The PDK used here is IHP SG13G2 with a modified .lib file: the timing, capacitance and power values were changed, while the .lef, .gds and wire RC files are unchanged. All results below are for the modified .lib, and differ from what the original PDK gives.

--- config.mk ---
export PLATFORM = ihp-sg13g2
export DESIGN_NAME = fetch_pc_unit
export DESIGN_NICKNAME = d
export VERILOG_FILES = /design/src/rtl/fetch_pc_unit.sv
export SDC_FILE = /design/constraint.sdc
export NUM_CORES = 1
export LEC_CHECK = 0
export BUFFER_PORTS_ARGS = -buffer_cell sg13g2_buf_2
export CORE_UTILIZATION = 40
export CTS_CLUSTER_DIAMETER = 100
export DETAILED_ROUTE_END_ITERATION = 6
export GPL_TIMING_DRIVEN = 0
export LIB_FILES = /design/modified/sg13g2_stdcell_typ_1p20V_25C.lib
export PLACE_DENSITY = 0.69
export SLEW_MARGIN = 20
export SYNTH_ARGS = -nofsm -noshare
export SYNTH_HDL_FRONTEND = slang
export SYNTH_SLANG_ARGS = --single-unit
--- constraint.sdc ---
create_clock -name clk -period 2.7 [get_ports clk]
set_input_delay 0.54 -clock clk [delete_from_list [all_inputs] [get_ports clk]]
set_output_delay 0.54 -clock clk [all_outputs]
set_load 0.02 [all_outputs]
--- src/rtl/fetch_pc_unit.sv ---
// fetch_pc_unit: instruction-fetch stage in front of the decoder.
// It owns the PC, issues reads on the SRAM bus it shares with the data-memory
// stage, and presents the fetched instruction together with its PC.
// Taken branches and jumps resolved from the ID-stage operands redirect the PC.
//
// Ports:
//   clk, rst           clock; asynchronous active-low reset
//   stall              hazard-unit stall, holds IF and ID
//   mem_busy           data-memory stage owns the SRAM bus this cycle
//   jumpControl        decoder transfer kind (IDLE/EQZ/NEZ/TEQZ/TNEZ/JUMP/DB)
//   id_pc, id_operandX, id_regT, id_offset   ID-stage operands for resolution
//   imem_req/addr      instruction-memory read request and address
//   imem_rdata/ready   read data, valid when ready (may complete same cycle)
//   instruction, if_pc fetched instruction and its PC to the decoder
//   redirect           one-cycle pulse after a taken transfer is accepted
module fetch_pc_unit #(
  parameter logic [15:0] RESET_PC  = 16'h0000,
  parameter logic [15:0] NOP_INSTR = 16'h0800
) (
  input  logic        clk,
  input  logic        rst,
  input  logic        stall,
  input  logic        mem_busy,
  input  logic [2:0]  jumpControl,
  input  logic [15:0] id_pc,
  input  logic [15:0] id_operandX,
  input  logic [15:0] id_regT,
  input  logic [15:0] id_offset,
  output logic        imem_req,
  output logic [15:0] imem_addr,
  input  logic [15:0] imem_rdata,
  input  logic        imem_ready,
  output logic [15:0] instruction,
  output logic [15:0] if_pc,
  output logic        redirect
);

  localparam logic [2:0] JC_EQZ  = 3'd1;
  localparam logic [2:0] JC_NEZ  = 3'd2;
  localparam logic [2:0] JC_TEQZ = 3'd3;
  localparam logic [2:0] JC_TNEZ = 3'd4;
  localparam logic [2:0] JC_JUMP = 3'd5;
  localparam logic [2:0] JC_DB   = 3'd6;

  typedef enum logic [1:0] {S_BOOT, S_FETCH, S_DROP} state_t;

  state_t      r_state, w_next_state;
  logic [15:0] r_pc, r_instr, r_if_pc, r_drop_addr;
  logic        r_redirect;
  logic        w_taken, w_accept;
  logic [15:0] w_target;

  // Transfer resolution from the ID-stage operands.
  always_comb begin
    w_taken = 1'b0;
    case (jumpControl)
      JC_EQZ:         w_taken = (id_operandX == 16'd0);
      JC_NEZ:         w_taken = (id_operandX != 16'd0);
      JC_TEQZ:        w_taken = (id_regT == 16'd0);
      JC_TNEZ:        w_taken = (id_regT != 16'd0);
      JC_JUMP, JC_DB: w_taken = 1'b1;
      default:        w_taken = 1'b0;
    endcase
  end

  assign w_target = (jumpControl == JC_JUMP) ? id_operandX
                                             : id_pc + 16'd1 + id_offset;
  // A stall wins; the transfer is simply re-evaluated next cycle.
  assign w_accept = w_taken & ~stall;

  // State register
  always_ff @(posedge clk or negedge rst) begin
    if (!rst) r_state <= S_BOOT;
    else      r_state <= w_next_state;
  end

  // Next-state logic
  always_comb begin
    w_next_state = r_state;
    case (r_state)
      S_BOOT:  w_next_state = S_FETCH;
      // Redirecting with a read in flight: the bus still owes us that word,
      // so keep its address stable and swallow the data in DROP.
      S_FETCH: if (w_accept && imem_req && !imem_ready) w_next_state = S_DROP;
      // mem_busy preempts the stale read; treat it as finished.
      S_DROP:  if (mem_busy || imem_ready) w_next_state = S_FETCH;
      default: w_next_state = S_BOOT;
    endcase
  end

  // Output logic
  always_comb begin
    imem_req  = 1'b0;
    imem_addr = r_pc;
    case (r_state)
      S_FETCH: imem_req = ~mem_busy;
      S_DROP: begin
        imem_req  = ~mem_busy;
        imem_addr = r_drop_addr;
      end
      default: imem_req = 1'b0;
    endcase
  end

  // Datapath: PC, instruction/PC to decoder, redirect pulse, stale address.
  always_ff @(posedge clk or negedge rst) begin
    if (!rst) begin
      r_pc        <= RESET_PC;
      r_instr     <= NOP_INSTR;
      r_if_pc     <= 16'd0;
      r_redirect  <= 1'b0;
      r_drop_addr <= 16'd0;
    end else begin
      r_redirect <= w_accept;
      if (r_state == S_FETCH && w_next_state == S_DROP)
        r_drop_addr <= r_pc;
      if (w_accept) begin
        r_pc    <= w_target;
        r_instr <= NOP_INSTR;
      end else if (r_state == S_FETCH && !stall) begin
        if (!mem_busy && imem_ready) begin
          r_instr <= imem_rdata;
          r_if_pc <= r_pc;
          r_pc    <= r_pc + 16'd1;
        end else begin
          r_instr <= NOP_INSTR;   // bubble, PC held so nothing is skipped
        end
      end
    end
  end

  assign instruction = r_instr;
  assign if_pc       = r_if_pc;
  assign redirect    = r_redirect;

endmodule

--- ihp-sg13g2_excerpts/config.mk ---
# Excerpt of ihp-sg13g2/config.mk
# The design's config.mk overrides what is set with ?=.
export DONT_USE_CELLS += \
sg13g2_lgcp_1 \
sg13g2_sighold \
sg13g2_slgcp_1 \
sg13g2_dfrbp_2
export MIN_ROUTING_LAYER    ?= Metal2
export MAX_ROUTING_LAYER    ?= Metal5
--- ihp-sg13g2_excerpts/tech.lef ---
# Excerpt of ihp-sg13g2/lef/sg13g2_tech.lef
LAYER Metal1
  TYPE ROUTING ;
  DIRECTION HORIZONTAL ;
  PITCH 0.42 ;
  WIDTH 0.16 ;
END Metal1
LAYER Metal2
  TYPE ROUTING ;
  DIRECTION VERTICAL ;
  PITCH 0.48 ;
  WIDTH 0.20 ;
END Metal2
LAYER Metal3
  TYPE ROUTING ;
  DIRECTION HORIZONTAL ;
  PITCH 0.42 ;
  WIDTH 0.20 ;
END Metal3
LAYER Metal4
  TYPE ROUTING ;
  DIRECTION VERTICAL ;
  PITCH 0.48 ;
  WIDTH 0.20 ;
END Metal4
LAYER Metal5
  TYPE ROUTING ;
  DIRECTION HORIZONTAL ;
  PITCH 0.42 ;
  WIDTH 0.20 ;
END Metal5
# Excerpt of ihp-sg13g2/lef/sg13g2_stdcell.lef
SITE CoreSite
  CLASS CORE ;
  SIZE 0.48 BY 3.78 ;
END CoreSite
--- ihp-sg13g2_excerpts/setRC.tcl ---
# Excerpt of ihp-sg13g2/setRC.tcl
# kohm/um and pF/um, for estimates until the routed wires are extracted.
set_layer_rc -layer Metal2 -resistance 2.53519E-03 -capacitance 1.69121E-04
set_layer_rc -layer Metal3 -resistance 1.54329E-03 -capacitance 1.82832E-04
set_layer_rc -layer Metal4 -resistance 6.31424E-04 -capacitance 1.66454E-04
set_layer_rc -layer Metal5 -resistance 6.84051E-04 -capacitance 8.57431E-05
set_wire_rc -signal -resistance 2.07259E-03 -capacitance 1.73072E-04
set_wire_rc -clock -resistance 2.48603E-03 -capacitance 1.44812E-04
--- ihp-sg13g2_excerpts/modified/cells.lib ---
/* modified .lib (not the original values) */
/* An excerpt, not the whole library; the values are the modified ones that the flow read. It holds,
   for a selection of cell families, the type with the most instances after synthesis (run 1). Some
   cells of the worst setup path after layout (run 1) are included. Delay tables are given for some
   arcs of that path, cut to the rows and columns near its slews and loads. Of an arc's conditions,
   only those that set its delay on the path are kept. The other tables are samples, cut to their
   first index points. Other cells, attributes and tables are omitted. */
/* /design/modified/sg13g2_stdcell_typ_1p20V_25C.lib (modified) */
library (sg13g2_stdcell_typ_1p20V_25C) {
  delay_model : table_lookup;
  capacitive_load_unit (1,pf);
  leakage_power_unit : "1pW";
  time_unit : "1ns";
  voltage_unit : "1V";
  nom_voltage : 1.2;
  power_lut_template (POWER_7x7ds1) {
    variable_1 : input_transition_time;
    variable_2 : total_output_net_capacitance;
  }
  lu_table_template (TIMING_DELAY_7x7ds1) {
    variable_1 : input_net_transition;
    variable_2 : total_output_net_capacitance;
  }
  power_lut_template (passive_POWER_7x1ds1) {
    variable_1 : input_transition_time;
  }
  cell (sg13g2_a21oi_1) {
    area : 9.072;
    cell_leakage_power : 75.5548;
    pin (Y) {
      direction : "output";
      function : "!((A1*A2)+B1)";
      max_capacitance : 0.3;
    }
    pin (A1) {
      direction : "input";
      capacitance : 0.00449074;
    }
    pin (A2) {
      direction : "input";
      capacitance : 0.00454374;
    }
    pin (B1) {
      direction : "input";
      capacitance : 0.00428865;
    }
  }
  cell (sg13g2_a22oi_1) {
    area : 10.8486;
    pin (Y) {
      direction : "output";
      function : "!((A1*A2)+(B1*B2))";
      max_capacitance : 0.3;
      timing () {
        related_pin : "B2";
        timing_sense : negative_unate;
        timing_type : combinational;
        when : "(A1 * !A2)";
        cell_fall (TIMING_DELAY_7x7ds1) {
          index_1 ("0.0186, 0.0966, 0.174");
          index_2 ("0.001, 0.0234, 0.039");
          values ( \
            "0.0491358, 0.182481, 0.273403", \
            "0.0849874, 0.241995, 0.333899", \
            "0.105334, 0.293268, 0.390993" \
          );
        }
      }
    }
    pin (A1) {
      direction : "input";
      capacitance : 0.00462438;
    }
    pin (A2) {
      direction : "input";
      capacitance : 0.00461258;
    }
    pin (B1) {
      direction : "input";
      capacitance : 0.00452643;
    }
    pin (B2) {
      direction : "input";
      capacitance : 0.00449293;
    }
  }
  cell (sg13g2_and2_1) {
    area : 9.072;
    cell_leakage_power : 83.9421;
    pin (X) {
      direction : "output";
      function : "(A*B)";
      max_capacitance : 0.3;
      timing () {
        related_pin : "A";
        timing_sense : positive_unate;
        timing_type : combinational;
        cell_rise (TIMING_DELAY_7x7ds1) {
          index_1 ("0.0186, 0.0966, 0.174");
          index_2 ("0.001, 0.0234");
          values ( \
            "0.0576788, 0.117521", \
            "0.0856839, 0.146373", \
            "0.104062, 0.16547" \
          );
        }
      }
    }
    pin (A) {
      direction : "input";
      capacitance : 0.00256799;
    }
    pin (B) {
      direction : "input";
      capacitance : 0.00256148;
    }
  }
  cell (sg13g2_buf_1) {
    area : 7.2576;
    cell_leakage_power : 69.4997;
    pin (X) {
      direction : "output";
      function : "A";
      max_capacitance : 0.3;
    }
    pin (A) {
      direction : "input";
      capacitance : 0.00305558;
    }
  }
  cell (sg13g2_buf_16) {
    area : 45.36;
    pin (X) {
      direction : "output";
      function : "A";
      max_capacitance : 4.8;
      timing () {
        related_pin : "A";
        timing_sense : positive_unate;
        timing_type : combinational;
        cell_fall (TIMING_DELAY_7x7ds1) {
          index_1 ("0.0186, 0.0966");
          index_2 ("0.001, 0.3744, 0.624");
          values ( \
            "0.0549169, 0.112717, 0.143821", \
            "0.0871366, 0.146063, 0.17709" \
          );
        }
      }
    }
    pin (A) {
      direction : "input";
      capacitance : 0.0230174;
    }
  }
  cell (sg13g2_dfrbpq_1) {
    area : 48.9888;
    cell_leakage_power : 413.518;
    pin (Q) {
      direction : "output";
      function : "IQ";
      max_capacitance : 0.3;
      timing () {
        related_pin : "CLK";
        timing_sense : non_unate;
        timing_type : rising_edge;
        cell_rise (TIMING_DELAY_7x7ds1) {
          index_1 ("0.0186, 0.0966");
          index_2 ("0.001, 0.0234");
          values ( \
            "0.156312, 0.221556", \
            "0.193883, 0.259702" \
          );
        }
      }
    }
    pin (CLK) {
      direction : "input";
      capacitance : 0.00409913;
      internal_power () {
        rise_power (passive_POWER_7x1ds1) {
          index_1 ("0.0186, 0.0966");
          values ( \
            "0.0183377, 0.0176964" \
          );
        }
      }
    }
    pin (D) {
      direction : "input";
      capacitance : 0.00210104;
    }
    pin (RESET_B) {
      direction : "input";
      capacitance : 0.00752826;
    }
    ff (IQ,IQN) {
      clear : "RESET_B'";
      clocked_on : "CLK";
      next_state : "D";
    }
  }
  cell (sg13g2_inv_1) {
    area : 5.4432;
    cell_leakage_power : 52.9227;
    pin (Y) {
      direction : "output";
      function : "!(A)";
      max_capacitance : 0.3;
      timing () {
        related_pin : "A";
        timing_sense : negative_unate;
        timing_type : combinational;
        cell_rise (TIMING_DELAY_7x7ds1) {
          index_1 ("0.0186, 0.0966, 0.174");
          index_2 ("0.001, 0.0234, 0.039");
          values ( \
            "0.0222099, 0.0916887, 0.138388", \
            "0.0430201, 0.137569, 0.186129", \
            "0.053416, 0.173912, 0.228136" \
          );
        }
      }
    }
    pin (A) {
      direction : "input";
      capacitance : 0.0030395;
    }
  }
  cell (sg13g2_mux2_1) {
    area : 18.144;
    cell_leakage_power : 182.291;
    pin (X) {
      direction : "output";
      function : "(!S*A0)+(S*A1)";
      max_capacitance : 0.3;
      timing () {
        related_pin : "A1";
        timing_sense : positive_unate;
        timing_type : combinational;
        cell_fall (TIMING_DELAY_7x7ds1) {
          index_1 ("0.0186, 0.0966");
          index_2 ("0.001, 0.0234, 0.039");
          values ( \
            "0.14452, 0.255934, 0.311835", \
            "0.191726, 0.304611, 0.360802" \
          );
        }
      }
      internal_power () {
        related_pin : "S";
        rise_power (POWER_7x7ds1) {
          index_1 ("0.0186, 0.0966, 0.174");
          index_2 ("0.001, 0.0234, 0.039");
          values ( \
            "0.00953061, 0.00993024, 0.00995911", \
            "0.0094347, 0.00981407, 0.00987539", \
            "0.00940194, 0.00970697, 0.00977165" \
          );
        }
      }
    }
    pin (A0) {
      direction : "input";
      capacitance : 0.00283616;
    }
    pin (A1) {
      direction : "input";
      capacitance : 0.0029423;
    }
    pin (S) {
      direction : "input";
      capacitance : 0.00515132;
    }
  }
  cell (sg13g2_nand2_1) {
    area : 7.2576;
    cell_leakage_power : 61.7467;
    pin (Y) {
      direction : "output";
      function : "!(A*B)";
      max_capacitance : 0.3;
      timing () {
        related_pin : "A";
        timing_sense : negative_unate;
        timing_type : combinational;
        cell_rise (TIMING_DELAY_7x7ds1) {
          index_1 ("0.0186, 0.0966, 0.174");
          index_2 ("0.001, 0.0234, 0.039");
          values ( \
            "0.0322596, 0.123342, 0.184736", \
            "0.062062, 0.183908, 0.247493", \
            "0.0769346, 0.231897, 0.303076" \
          );
        }
      }
    }
    pin (A) {
      direction : "input";
      capacitance : 0.00378057;
    }
    pin (B) {
      direction : "input";
      capacitance : 0.00390134;
    }
  }
  cell (sg13g2_nor2_1) {
    area : 7.2576;
    cell_leakage_power : 59.7049;
    pin (Y) {
      direction : "output";
      function : "!(A+B)";
      max_capacitance : 0.3;
    }
    pin (A) {
      direction : "input";
      capacitance : 0.00389207;
    }
    pin (B) {
      direction : "input";
      capacitance : 0.0037364;
    }
  }
  cell (sg13g2_nor3_2) {
    area : 16.3296;
    pin (Y) {
      direction : "output";
      function : "!(A+B+C)";
      max_capacitance : 0.6;
      timing () {
        related_pin : "A";
        timing_sense : negative_unate;
        timing_type : combinational;
        cell_fall (TIMING_DELAY_7x7ds1) {
          index_1 ("0.174, 0.3294, 0.6408");
          index_2 ("0.001, 0.0468");
          values ( \
            "0.0780733, 0.173165", \
            "0.103733, 0.231881", \
            "0.138598, 0.317915" \
          );
        }
      }
    }
    pin (A) {
      direction : "input";
      capacitance : 0.0073724;
    }
    pin (B) {
      direction : "input";
      capacitance : 0.0073623;
    }
    pin (C) {
      direction : "input";
      capacitance : 0.00713197;
    }
  }
  cell (sg13g2_o21ai_1) {
    area : 9.072;
    cell_leakage_power : 102.578;
    pin (Y) {
      direction : "output";
      function : "!((A1+A2)*B1)";
      max_capacitance : 0.3;
      timing () {
        related_pin : "B1";
        timing_sense : negative_unate;
        timing_type : combinational;
        when : "(!A1 * A2)";
        cell_rise (TIMING_DELAY_7x7ds1) {
          index_1 ("0.0186, 0.0966");
          index_2 ("0.001, 0.0234");
          values ( \
            "0.0332884, 0.131906", \
            "0.0634898, 0.187015" \
          );
        }
      }
    }
    pin (A1) {
      direction : "input";
      capacitance : 0.00364127;
    }
    pin (A2) {
      direction : "input";
      capacitance : 0.00360785;
    }
    pin (B1) {
      direction : "input";
      capacitance : 0.0034664;
    }
  }
  cell (sg13g2_or2_1) {
    area : 9.072;
    cell_leakage_power : 116.044;
    pin (X) {
      direction : "output";
      function : "(A+B)";
      max_capacitance : 0.3;
    }
    pin (A) {
      direction : "input";
      capacitance : 0.00244406;
    }
    pin (B) {
      direction : "input";
      capacitance : 0.00227415;
    }
  }
  cell (sg13g2_or3_1) {
    area : 12.7008;
    pin (X) {
      direction : "output";
      function : "(A+B+C)";
      max_capacitance : 0.3;
      timing () {
        related_pin : "C";
        timing_sense : positive_unate;
        timing_type : combinational;
        cell_rise (TIMING_DELAY_7x7ds1) {
          index_1 ("0.0966, 0.174");
          index_2 ("0.001, 0.0234");
          values ( \
            "0.115809, 0.199585", \
            "0.144275, 0.229531" \
          );
        }
      }
    }
    pin (A) {
      direction : "input";
      capacitance : 0.00256829;
    }
    pin (B) {
      direction : "input";
      capacitance : 0.00250235;
    }
    pin (C) {
      direction : "input";
      capacitance : 0.00237905;
    }
  }
  cell (sg13g2_xnor2_1) {
    area : 14.5152;
    cell_leakage_power : 173.343;
    pin (Y) {
      direction : "output";
      function : "!(A^B)";
      max_capacitance : 0.3;
      timing () {
        related_pin : "A";
        timing_sense : non_unate;
        timing_type : combinational;
        cell_fall (TIMING_DELAY_7x7ds1) {
          index_1 ("0.0966, 0.174, 0.3294");
          index_2 ("0.001, 0.0234, 0.039");
          values ( \
            "0.0786996, 0.184144, 0.250707", \
            "0.0978606, 0.216655, 0.285828", \
            "0.124321, 0.270476, 0.347564" \
          );
        }
      }
      internal_power () {
        related_pin : "B";
        rise_power (POWER_7x7ds1) {
          index_1 ("0.0186, 0.0966, 0.174");
          index_2 ("0.001, 0.0234");
          values ( \
            "0.00875013, 0.00871376", \
            "0.00837922, 0.00855263", \
            "0.00838536, 0.00856797" \
          );
        }
      }
    }
    pin (A) {
      direction : "input";
      capacitance : 0.00607153;
    }
    pin (B) {
      direction : "input";
      capacitance : 0.00549537;
    }
  }
}
Results with the modified .lib:
**After elaboration in Yosys (flattened, before gate mapping)**

Index checks and enable logic that the tools add are counted.

- Add/subtract/negate cells: 3
- Reduce and logical (&&, ||, !) cells: 20
- Equality and inequality tests: 9
- Muxes and demuxes: 13
- Bitwise operators: 4

Operators by type and width:

| kind | count |
|---|---|
| $mux 16 | 8 |
| $add 16x1->16 const B | 2 |
| $logic_not 16->1 | 2 |
| $reduce_bool 16->1 | 2 |
| $add 16x16->16 | 1 |
| $eq 3x3->1 const B | 3 |
| $eq 3x2->1 const B | 2 |
| $pmux 2 s3 | 1 |
| $logic_and 1x1->1 | 5 |
| $pmux 1 s5 | 1 |
| $eq 2x2->1 const B | 2 |
| $mux 2 | 2 |
| $reduce_bool 2->1 | 2 |
| $reduce_or 2->1 | 2 |
| $eq 3x1->1 const B | 1 |
| $logic_not 1->1 | 3 |
| $not 1->1 | 3 |
| $reduce_and 3->1 | 1 |
| $eq 2x1->1 const B | 1 |
| $logic_not 2->1 | 1 |
| $reduce_and 2->1 | 1 |
| $and 1x1->1 | 1 |
| $logic_or 1x1->1 | 1 |
| $mux 1 | 1 |

- Output and inout bits: 50
- Register bits after elaboration: 67
- Bits of input ports: 88

**Depth between registers and ports, before layout**

Gate-level depths: netlist (run 1).

- Depth in word-level cells: 10
- Mapped depth: 12

**Least setup slack after synthesis (run 1)**

Ideal clock, no wire load.

- Path kind: input to register
- Start: in id_offset[5]
- End: reg r_pc[14]
- Arrival time: 2.390 ns
- Stages on the path: 12
- Setup slack: 0.155 ns
- Buffers on the path: 2
- Setup time: 0.154 ns
- Cells stage by stage: buf_16 > a221oi_1 > or3_1 > buf_4 > a221oi_1 > a221oi_1 > nor3_1 > nor3_2 > a221oi_1 > nor2_2 > xnor2_1 > a221oi_1

- Longest elaborated chain between the ends: 3

RTL lines:

| item | line | text |
|---|---|---|
| from (decl) | 28 | `input logic [15:0] id_offset,` |
| $add 16x16->16 | 67 | `: id_pc + 16'd1 + id_offset;` |
| $mux 16 | 66 | `assign w_target = (jumpControl == JC_JUMP) ? id_operandX` |
| $mux 16 | 117 | `if (w_accept) begin` |
| to (signal assigned) | 118 | `r_pc <= w_target;` |
| to (signal assigned) | 124 | `r_pc <= r_pc + 16'd1;` |
| to (decl) | 48 | `logic [15:0] r_pc, r_instr, r_if_pc, r_drop_addr;` |

Every way passes these cells.
A chain may end at the register's enable or synchronous reset.

**Final worst setup path (run 1)**

- Start: in id_offset[5]
- End: reg r_pc[11]

The elaborated chain is that of the path after synthesis.

**Use of the excerpt's cells after synthesis (run 1)**

Cells by type:

| cell type | count | area of all instances (um^2) |
|---|---|---|
| dfrbpq_1 | 67 | 3282.2 |
| mux2_1 | 49 | 889.1 |
| nor2_1 | 44 | 319.3 |
| xnor2_1 | 33 | 479.0 |
| nand2_1 | 33 | 239.5 |
| o21ai_1 | 28 | 254.0 |
| a21oi_1 | 20 | 181.4 |
| buf_1 | 20 | 145.2 |
| a22oi_1 | 19 | 206.1 |
| inv_1 | 13 | 70.8 |
| and2_1 | 6 | 54.4 |
| or2_1 | 5 | 45.4 |
| nor3_2 | 2 | 32.7 |
| or3_1 | 2 | 25.4 |
| buf_16 | 1 | 45.4 |
| types not in the excerpt (19) | 94 | 1144.9 |
| all cells | 436 | 7414.7 |

**Cell delays on the worst setup path of the routed design (run 1)**

With extracted wires. A load is pins plus wire; the timer also models wire resistance, so a delay can differ from the table's value at that load.

- Path kind: input to register
- Arrival at the input port: 0.5400 ns

Arc by arc:

| cell type | arc | edge in and out | wire delay to the input (ns) | slew at the input (ns) | output load (pF) | arc delay (ns) | arrival at the output (ns) |
|---|---|---|---|---|---|---|---|
| buf_16 | A -> X | fall -> fall | 0.0003 | 0.0006 | 0.0125 | 0.0492 | 0.5896 |
| buf_1 | A -> X | fall -> fall | 0.0002 | 0.0154 | 0.0407 | 0.1260 | 0.7158 |
| a221oi_1 | A2 -> Y | fall -> rise | 0.0003 | 0.1136 | 0.0032 | 0.2466 | 0.9626 |
| or3_1 | C -> X | rise -> rise | 0.0000 | 0.1599 | 0.0074 | 0.1633 | 1.1260 |
| buf_4 | A -> X | rise -> rise | 0.0001 | 0.0543 | 0.0239 | 0.0946 | 1.2206 |
| a22oi_1 | B2 -> Y | rise -> fall | 0.0001 | 0.0354 | 0.0122 | 0.1263 | 1.3471 |
| a221oi_1 | B2 -> Y | fall -> rise | 0.0002 | 0.1417 | 0.0251 | 0.5225 | 1.8697 |
| nor3_2 | A -> Y | rise -> fall | 0.0002 | 0.5206 | 0.0159 | 0.1769 | 2.0468 |
| a21o_1 | A2 -> X | fall -> fall | 0.0002 | 0.1252 | 0.0042 | 0.2121 | 2.2591 |
| o21ai_1 | B1 -> Y | fall -> rise | 0.0000 | 0.0447 | 0.0066 | 0.0704 | 2.3295 |
| xnor2_1 | A -> Y | rise -> fall | 0.0000 | 0.1462 | 0.0039 | 0.1057 | 2.4352 |
| mux2_1 | A1 -> X | fall -> fall | 0.0000 | 0.0553 | 0.0042 | 0.1828 | 2.6181 |
| mux2_1 | A1 -> X | fall -> fall | 0.0000 | 0.0574 | 0.0032 | 0.1791 | 2.7972 |

- Arrival time: 2.7972 ns
- Data required time: 2.9012 ns
- Setup slack: 0.1040 ns

Results with the modified .lib:
==> results of run 1 <==
[worst max-delay path by stage]
stage | from | end | slack, ns | cells after the start
global route | id_offset[5] | r_pc[13] | -0.02 | 13
global placement | id_operandX[10] | r_drop_addr[15] | -0.09 | 12
finish | id_offset[5] | r_pc[11] | 0.10 | 13
detailed placement | id_operandX[10] | r_drop_addr[15] | -0.28 | 14
CTS | id_operandX[10] | r_drop_addr[15] | 0.06 | 14
floorplan | id_offset[5] | r_pc[14] | 0.16 | 12
[layout by cell type, fill, tap and decap left out, drive strengths merged, types with 7 or more instances in the layout]
master  synthesis  final
nand2          33     33
dfrbpq         67     67
nand4           7      7
buf            30    225
xnor2          33     33
mux2           49     49
nand3          11     11
a21oi          20     20
o21ai          28     28
nor4            9      9
nor3           12     12
xor2           14     14
a221oi          8      8
nor2           47     47
nor2b           7      7
inv            15     15
a22oi          19     19
[cell type report]
class	instances	area (um^2)	share of cell area
multi-input combinational	324	3710	0.395
sequential	67	3280	0.350
timing repair buffer	165	1440	0.154
clock buffer	30	510	0.0544
buffer	30	356	0.0379
inverter	15	85.3	0.00909
[registers in the layout, summed over array words and instances (netlist names)]
signal       flops
r_drop_addr     16
instruction     16
if_pc           16
redirect         1
r_state          2
r_pc            16
[routing by layer]
layer   track usage  vias up  routed length, um
Metal1            -     1956                  -
Metal2        0.202     1690               9100
Metal3        0.119       93               7220
Metal4            0        0                606
Metal5            0        -                  0
[cells by family after synthesis]
family / Yosys count / synth area share
AOI/OAI and AO/OA: 80 / 0.111
and+or+nand+nor: 148 / 0.175
xor gates and xnor gates: 47 / 0.0920
buffers and inverters: 45 / 0.0595
DFF: 67 / 0.443
muxes: 49 / 0.120
[per-stage QoR]
step                      std cells  power, mW  area [um^2]  setup slack (ns)  utilization
final                           631       5.10         9380             0.104        0.522
after global placement          567       3.85         8600           -0.0924        0.479
after floorplan                 436       3.48         7420             0.155            -
after CTS                       628       5.12         9340            0.0576        0.520
after global routing            631       5.26         9380           -0.0200        0.522
after detailed placement        598       3.89         8830            -0.283        0.491
[worst reg2reg max path: cells and delay by family (launching register included)]
kind	cells	stage delay, ns
DFF	1	0.25
buffers and inverters	1	0.09
xor gates and xnor gates	1	0.12
and+or+nand+nor	9	1.84
[power by group through the flow]
stage | combinational (mW) | clock (mW) | sequential, mW
floorplan | 0.447 | 0 | 3.03
global placement | 0.847 | 0 | 3.01
detailed placement | 0.877 | 0 | 3.02
CTS | 0.882 | 1.24 | 3.00
global route | 0.944 | 1.28 | 3.03
finish | 0.877 | 1.23 | 2.99
[what timing repair did]
item	in CTS	in global routing
resized for setup	0	4
setup buffers	0	3
endpoints found under the setup margin	0	10
==> results by group, run 1 <==
Run status
  – Status: finished with violations
  – Failing checks: fanout limit

Setup path
  – FF-to-FF setup slack: ~0.28 ns
  – Critical path fanouts, max: 8
  – Startpoint types: primary input
  – RR Endpoint: r_pc[15]
  – FF-to-FF path depth: 11
  – Crit Path Category: in -> reg
  – Cell Chain, Critical Path: buf_16 -> buf_1 -> a221oi_1 -> or3_1 -> buf_4 -> a22oi_1 -> a221oi_1 -> nor3_2 -> a21o_1 -> o21ai_1 -> xnor2_1 -> mux2_1 -> mux2_1
  – Crit path buf inv count: 3
  – Required @ worst endpoint: between 2 and 3 ns
  – Worst R2R Start: r_pc[0]
  – Worst Path Arrival: between 2 and 3 ns
  – Slowest cell on crit path: a221oi_1
  – CP peak stage delay: about 0.52 ns
  – Crit-path leading delay family: compound AO/OA/AOI/OAI gates
  – Crit. End Element: flop

Final layout
  – ANT cells: 0
  – Synth-to-layout area growth: 26.5%
  – Proportion of layout cells with a drive suffix above 1: 0.293
  – Nets: around 700
  – Filler cell count: just over 1000

Logic synthesis
  – Post-synth top cells: 67 x dfrbpq_1, 49 x mux2_1, 44 x nor2_1
  – Register area share after synthesis: 0.443
  – Number of synthesis warnings: 1
  – Syn Nets: ~520
  – Yosys reg bits: 67
  – Top cells by area, synth: dfrbpq_1 44%, mux2_1 12%, xnor2_1 6.5%, nor2_1 4.3%, o21ai_1 3.4%
  – Post-synth top area cell: dfrbpq_1
  – Post-synth top area share: 0.443
  – Mapped Cells: approximately 440
  – Post-synth top flop: dfrbpq_1
  – Synth unique cells: 34
  – Count leader, synth: dfrbpq_1
  – Syn avg cell area: 17.0 um^2
  – Post-Syn Area: between 0.007 and 0.008 mm^2

Die
  – Tap cells: 0
  – Site row count: 35
  – DIE AREA: around 0.03 mm^2
  – Die Width: approximately 170 um
  – I/O pin cnt: approximately 140
  – Die Y-Extent: approximately 170 um
  – Initial core utilization: 0.413
  – Core ar.: 0.0180 mm^2

Clocking
  – Hold buffer count at cts: 0
  – CTS tree: built
  – Clock Tree Buf Depth: 2
  – Register clock-pin slew on the reported worst setup and hold paths: roughly 0.030 ns
  – CTS Buf Count: 17
  – Worst skew pair latency: approximately 0.32 ns
  – Clock Sinks: between 60 and 70
  – H-tree Lvls: 4
  – Root Buffer: buf_4

Power and ir drop
  – Sw frac: 0.177
  – NetSw: between 0.8 and 0.9 mW
  – Comb pwr share: 0.172
  – VDD IR max: approximately 17000 uV
  – Pwr Density: between 500 and 600 mW/mm^2
  – Clock share of power: 0.241
  – Flop pwr share: 0.587
  – Leak: approximately 670 nW
  – Internal power of the cells: about 4.2 mW

Route
  – Vias per cell: 5.93
  – Wire length per cell: 26.8 um
  – Vias after detailed routing: about 3700
  – DRT Wirelength: approximately 17000 um
  – First DRT Iteration DRCs: 200
  – Post-route ant nets: 0
  – Drt pass-1 iters: 4
  – DRC violations left: 0

Placement
  – IO Port Bufs: 131
  – GPL Wtd Cong: about 0.55
  – DP HPWL: approximately 14000 um

Timing
  – Max frequency: ~390 MHz
  – TNS Setup: 0 ns
  – Finish-stage setup viols: 0
  – Final Hold Fails: 0
  – Final Skew: about 0.0047 ns
  – Max-fanout violation count: 1
  – Final period util: 0.961
  – Final Max Slew Viols: 0
  – Max_slew headroom: 0.792
  – Tmin final: 2.60 ns
  – Final Hold Slack: ~0.34 ns
  – Worst slew pin tran: 0.521 ns

GRT
  – Largest net degree at the start of global routing: 17
  – Vias in the first global route: approximately 3800
  – GR Util All Layers: 0.0782
  – First-pass GRT wire length: ~26000 um
  – GRT overflow: 0
  – Initial antenna violation count: 0

Hold path
  – HP Class: reg -> reg
  – Worst Hold Launch: r_drop_addr[1]
  – Hold path endpoint: r_drop_addr[1]
  – Worst hold stages: 2

Job
  – Max-Cap Viols: 0
No activity file was read; power rests on OpenSTA's default activity.
==> inputs of run 2 (changes only) <==
Settings changed: CORE_UTILIZATION 40 to 30, CTS_CLUSTER_SIZE set to 7, PLACE_DENSITY 0.69 to 0.56.
Results with the modified .lib:
==> results by group, run 2 (synthesis results as in run 1) <==
Timing
  – Tmin final: 2.58 ns (-0.0166 ns)
  – Final Skew: 0.00578 ns (+0.00109 ns)
  – Final Hold Fails: 0 (unchanged)
  – Max frequency: 388 MHz (+0.64%)
  – Unrepaired setup endpoints after global routing: false
  – Final Max Slew Viols: 0 (unchanged)
  – Max-fanout violation count: 1 (unchanged)
  – Final Hold Slack: 0.335 ns (-0.00193 ns)
  – Finish-stage setup viols: 0 (unchanged)
  – TNS Setup: 0 ns (unchanged)
  – Worst slew pin tran: 0.398 ns (-0.123 ns)
  – Max_slew headroom: 0.841 (+0.0490)
  – Final period util: 0.955 (-0.00615)

Final layout
  – Most common cell after layout, fill and taps aside: buf_2
  – Fin area: 0.00976 mm^2 (+4.0%)
  – Commonest cells after routing, fill and taps aside: 148 x buf_2, 67 x dfrbpq_1, 49 x mux2_1
  – Nets: 706 (-0.28%)
  – Multi-input logic area: 0.00370 mm^2 (about the same)
  – Proportion of layout cells with a drive suffix above 1: 0.297 (+0.00411)
  – Core Util, Final: 0.401 (-0.121)
  – Synth-to-layout area growth: 31.6%
  – ANT cells: 0 (unchanged)
  – Filler cell count: 1541 (+50%)
  – Seq. cell area: 0.00328 mm^2 (unchanged)

Setup path
  – FF-to-FF path depth: 11 (unchanged)
  – Crit-path most repeated cell: a221oi_1
  – CP peak stage delay: 0.32 ns (-0.20 ns)
  – Startpoint types: primary input
  – Required @ worst endpoint: 2.83 ns (-0.07 ns)
  – Worst Path Arrival: 2.71 ns (-0.09 ns)
  – Slowest cell on crit path: a221oi_1
  – Worst R2R Start: r_pc[0]
  – Crit. End Element: flop
  – FF-to-FF setup slack: 0.31 ns (+0.03 ns)
  – Cell Chain, Critical Path: buf_2 -> buf_4 -> buf_8 -> nor3_1 -> or3_1 -> buf_4 -> a221oi_1 -> a221oi_1 -> nor3_1 -> nor3_2 -> o21ai_1 -> nand2_1 -> xnor2_1 -> a221oi_1
  – Critical path fanouts, max: 8 (unchanged)
  – Crit Path Category: in -> reg
  – RR Endpoint: r_pc[15]

Route
  – First DRT Iteration DRCs: 149 (-26%)
  – Wire length per cell: 28.0 um (+4.4%)
  – Post-route ant nets: 0 (unchanged)
  – DRT Wirelength: 17600 um (+4.1%)
  – Vias after detailed routing: 3588 (-4.0%)
  – DRC violations left: 0 (unchanged)
  – Vias per cell: 5.70 (-3.7%)
  – Drt pass-1 iters: 4 (unchanged)

GRT
  – GRT overflow: 0 (unchanged)
  – GR Util All Layers: 0.0642 (-0.0140)
  – Vias in the first global route: 3776 (-1.8%)
  – Initial antenna violation count: 0 (unchanged)
  – First-pass GRT wire length: 26200 um (+2.6%)
  – Largest net degree at the start of global routing: 17 (unchanged)

Die
  – Core ar.: 0.0243 mm^2 (+35%)
  – DIE AREA: 0.0369 mm^2 (+26%)
  – Initial core utilization: 0.305 (-0.108)
  – I/O pin cnt: 138 (unchanged)
  – Site row count: 41 (+17%)
  – Die Width: 192 um (+12%)
  – Die Y-Extent: 192 um (+12%)
  – Tap cells: 0 (unchanged)

Placement
  – DP HPWL: 14700 um (+5.5%)
  – GPL Wtd Cong: 0.562 (+1.4%)
  – Cell Area, Placed: 0.00882 mm^2 (about the same)
  – IO Port Bufs: 131 (unchanged)

Power and ir drop
  – Pwr Total: 5.91 mW (+16%)
  – VDD IR max: 9810 uV (-44%)
  – Leak: 1120 nW (+68%)
  – Pwr Density: 605 mW/mm^2 (+11%)

Clocking
  – Clock Tree Buf Depth: 2 (unchanged)
  – Clock Sinks: 67 (unchanged)
  – CTS tree: built
  – Root Buffer: buf_8
  – H-tree Lvls: 4 (unchanged)
  – Register clock-pin slew on the reported worst setup and hold paths: 0.03 ns (about the same)
  – CTS Buf Count: 17 (unchanged)
  – Hold buffer count at cts: 0 (unchanged)
  – Worst skew pair latency: 0.29 ns (-0.03 ns)

Job
  – Max-Cap Viols: 0 (unchanged)

Hold path
  – Worst Hold Launch: r_drop_addr[1]
  – Worst hold stages: 2 (unchanged)
  – Hold path endpoint: r_drop_addr[1]
  – HP Class: reg -> reg

Run status
  – Status: finished with violations
  – Failing checks: fanout limit
[run 2: cell count changes in the layout (fill, tap and decap cells not counted), sizes merged]
cell,previous run,this run
buf,225,223
[run 2: worst max path at each step]
stage	from	slack, ns	end
after floorplan	id_offset[5]	0.16	r_pc[14]
after global placement	id_operandX[7]	-0.22	r_drop_addr[2]
after detailed placement	id_operandX[7]	-0.41	r_drop_addr[0]
after CTS	id_offset[4]	0.01	r_pc[11]
after global routing	id_offset[7]	0.001	r_pc[11]
final	id_offset[7]	0.12	r_pc[13]
[run 2: where the power goes]
part           total, mW  switching [mW]  internal (mW)
Sequential          2.99           0.142           2.85
Combinational      0.876           0.392          0.484
Clock               2.04           0.460           1.58
[run 2: through the flow]
step                instances  setup slack (ns)
detailed placement        597            -0.410
finish                    629             0.121
global placement          567            -0.217
floorplan                 436             0.155
global route              629           0.00106
CTS                       628           0.00983
[run 2: what timing repair did]
item	CTS	global route
pin swaps	1	11
gates resized for setup	0	11
setup buffers	1	1
endpoints found under the setup margin	6	10
[run 2: critical path, delay by kind of cell]
| family | cells | cell delay [ns] |
|---|---|---|
| AOI/OAI and AO/OA | 4 | 1.04 |
| xor gates and xnor gates | 1 | 0.13 |
| buffers and inverters | 4 | 0.29 |
| and+or+nand+nor | 5 | 0.70 |
[run 2: layout make-up]
cell class                      instances  area share
Clock buffer                           30      0.0889
Sequential cell                        67       0.336
Buffer                                 30      0.0372
Inverter                               15     0.00874
Multi-Input combinational cell        324       0.380
Timing Repair Buffer                  163       0.149
[run 2: metal layers]
| layer | part of all wire | global-route usage | wire length [um] |
|---|---|---|---|
| Metal5 | 0 | 0 | 0 |
| Metal4 | 0.012 | 0.000121 | 204 |
| Metal3 | 0.43 | 0.101 | 7630 |
| Metal2 | 0.56 | 0.162 | 9790 |
==> inputs of run 3 (changes only) <==
==> constraint.sdc (replaced) <==
create_clock -name clk -period 2.7 [get_ports clk]
set_input_delay 0.27 -clock clk [delete_from_list [all_inputs] [get_ports clk]]
set_output_delay 0.27 -clock clk [all_outputs]
set_load 0.02 [all_outputs]
Results with the modified .lib:
==> results by group, run 3 (synthesis results as in run 1) <==
Final layout
  – Nets: 704 (-0.28%)
  – Synth-to-layout area growth: 30.7%
  – Proportion of layout cells with a drive suffix above 1: 0.287 (-0.0102)
  – Most common cell after layout, fill and taps aside: buf_2
  – ANT cells: 0 (unchanged)
  – Commonest cells after routing, fill and taps aside: 146 x buf_2, 67 x dfrbpq_1, 50 x buf_1

GRT
  – GRT overflow: 0 (unchanged)
  – Initial antenna violation count: 0 (unchanged)
  – Vias in the first global route: 3776 (unchanged)
  – GR Util All Layers: 0.0642 (unchanged)
  – Largest net degree at the start of global routing: 17 (unchanged)
  – First-pass GRT wire length: 26200 um (unchanged)

Timing
  – Finish-stage setup viols: 0 (unchanged)
  – Worst slew pin tran: 0.404 ns (+0.00622 ns)
  – Final Skew: 0.00724 ns (+0.00146 ns)
  – Tmin final: 2.44 ns (-0.140 ns)
  – Final Hold Fails: 0 (unchanged)
  – Max_slew headroom: 0.839 (-0.00248)
  – Final period util: 0.903 (-0.0519)
  – Unrepaired setup endpoints after global routing: false
  – Final Hold Slack: 0.204 ns (-0.131 ns)
  – Final Max Slew Viols: 0 (unchanged)
  – Max-fanout violation count: 1 (unchanged)
  – Max frequency: 410 MHz (+5.8%)

Route
  – Wire length per cell: 28.0 um (-0.13%)
  – First DRT Iteration DRCs: 141 (-5.4%)
  – Post-route ant nets: 0 (unchanged)
  – Drt pass-1 iters: 4 (unchanged)
  – DRT Wirelength: 17500 um (-0.45%)
  – Vias per cell: 5.70 (-0.13%)
  – Vias after detailed routing: 3572 (-0.45%)
  – DRC violations left: 0 (unchanged)

Setup path
  – Crit-path leading delay family: simple AND/OR/NAND/NOR gates
  – Startpoint types: primary input
  – Worst R2R Start: r_pc[0]
  – FF-to-FF setup slack: 0.31 ns (about the same)
  – Worst Path Arrival: 2.60 ns (-0.11 ns)
  – Crit-path most repeated cell: buf_1
  – Required @ worst endpoint: 2.86 ns (+0.03 ns)
  – Slowest cell on crit path: nand4_1
  – RR Endpoint: r_pc[15]
  – Crit. End Element: flop
  – FF-to-FF path depth: 11 (unchanged)
  – CP peak stage delay: 0.38 ns (+0.06 ns)
  – Crit path buf inv count: 6 (+2)
  – Cell Chain, Critical Path: buf_2 -> nor4_1 -> nand4_1 -> nor2b_1 -> nor3_1 -> a21oi_1 -> nor3_1 -> buf_1 -> nand3_1 -> buf_1 -> buf_1 -> buf_1 -> buf_1 -> mux2_1
  – Critical path fanouts, max: 8 (unchanged)
  – Crit Path Category: in -> reg

Die
  – Die Y-Extent: 192 um (unchanged)
  – Initial core utilization: 0.305 (unchanged)
  – Die Width: 192 um (unchanged)
  – Core ar.: 0.0243 mm^2 (unchanged)
  – Site row count: 41 (unchanged)
  – Tap cells: 0 (unchanged)
  – I/O pin cnt: 138 (unchanged)
  – DIE AREA: 0.0369 mm^2 (unchanged)

Placement
  – DP HPWL: 14700 um (unchanged)
  – GPL Wtd Cong: 0.562 (unchanged)
  – IO Port Bufs: 131 (unchanged)

Clocking
  – CTS resizes: 0 (unchanged)
  – H-tree Lvls: 4 (unchanged)
  – Worst skew pair latency: 0.29 ns (about the same)
  – CTS tree: built
  – Clock Tree Buf Depth: 2 (unchanged)
  – CTS Buf Count: 17 (unchanged)
  – Root Buffer: buf_8
  – Clock Sinks: 67 (unchanged)
  – Register clock-pin slew on the reported worst setup and hold paths: 0.03 ns (about the same)
  – Hold buffer count at cts: 0 (unchanged)
  – Post-CTS Setup Inserts: 0 (-1)

Hold path
  – Hold path endpoint: instruction[14]
  – Worst Hold Launch: imem_rdata[14]
  – Worst hold stages: 3 (+1)
  – HP Class: in -> reg

Power and ir drop
  – Leak: 1130 nW (+0.43%)
  – VDD IR max: 9810 uV (about the same)
  – Pwr Density: 609 mW/mm^2 (+0.58%)
  – Pwr Total: 5.90 mW (-0.12%)

Job
  – Max-Cap Viols: 0 (unchanged)

Run status
  – Failing checks: fanout limit
  – Status: finished with violations
[run 3: cell count changes in the layout (fill, tap and decap cells not counted), sizes merged]
cell / delta
buf: -2
[run 3: final cells by class]
type | instances | area, um^2
fill | 1544 | 14600
multi-input combinational | 324 | 3690
sequential | 67 | 3280
timing repair buffer | 161 | 1410
clock buffer | 30 | 867
buffer | 30 | 356
inverter | 15 | 85.3
[run 3: power by group]
| group | switching [mW] | total, mW | internal (mW) |
|---|---|---|---|
| clock network | 0.459 | 2.04 | 1.58 |
| registers | 0.141 | 2.99 | 2.85 |
| logic | 0.391 | 0.870 | 0.479 |
[run 3: worst register-to-register path, delay by kind of cell (launching register included)]
kind                      cells  stage delay [ns]
buffers and inverters         1             0.09
xor gates and xnor gates      1             0.12
and+or+nand+nor               9             1.82
DFF                           1             0.24
[run 3: worst max path at each step]
stage / cells after the start / end / from / slack, ns
2_1_floorplan: 12 / r_pc[14] / id_offset[5] / 0.43
3_3_place_gp: 12 / r_drop_addr[2] / id_operandX[7] / 0.05
3_5_place_dp: 14 / r_drop_addr[0] / id_operandX[7] / -0.14
4_1_cts: 14 / r_drop_addr[15] / id_operandX[7] / 0.16
5_1_grt: 14 / r_drop_addr[2] / id_operandX[7] / 0.006
6_report: 14 / r_drop_addr[15] / id_operandX[7] / 0.26
[run 3: layer usage]
metal | vias up | GRT usage | wire length, um
Metal5 | - | 0 | 0
Metal4 | 0 | 0.000121 | 223
Metal3 | 38 | 0.101 | 7600
Metal2 | 1581 | 0.162 | 9720
Metal1 | 1953 | - | -
[run 3: metrics by stage]
stage	setup slack, ns	util	std cells	setup TNS [ns]	instance area (um^2)
2_1_floorplan	0.425	-	436	0	7420
3_3_place_gp	0.0528	0.354	567	0	8600
3_5_place_dp	-0.140	0.363	597	-0.754	8820
4_1_cts	0.158	0.398	627	0	9690
5_1_grt	0.00569	0.398	627	0	9690
6_report	0.261	0.398	627	0	9690
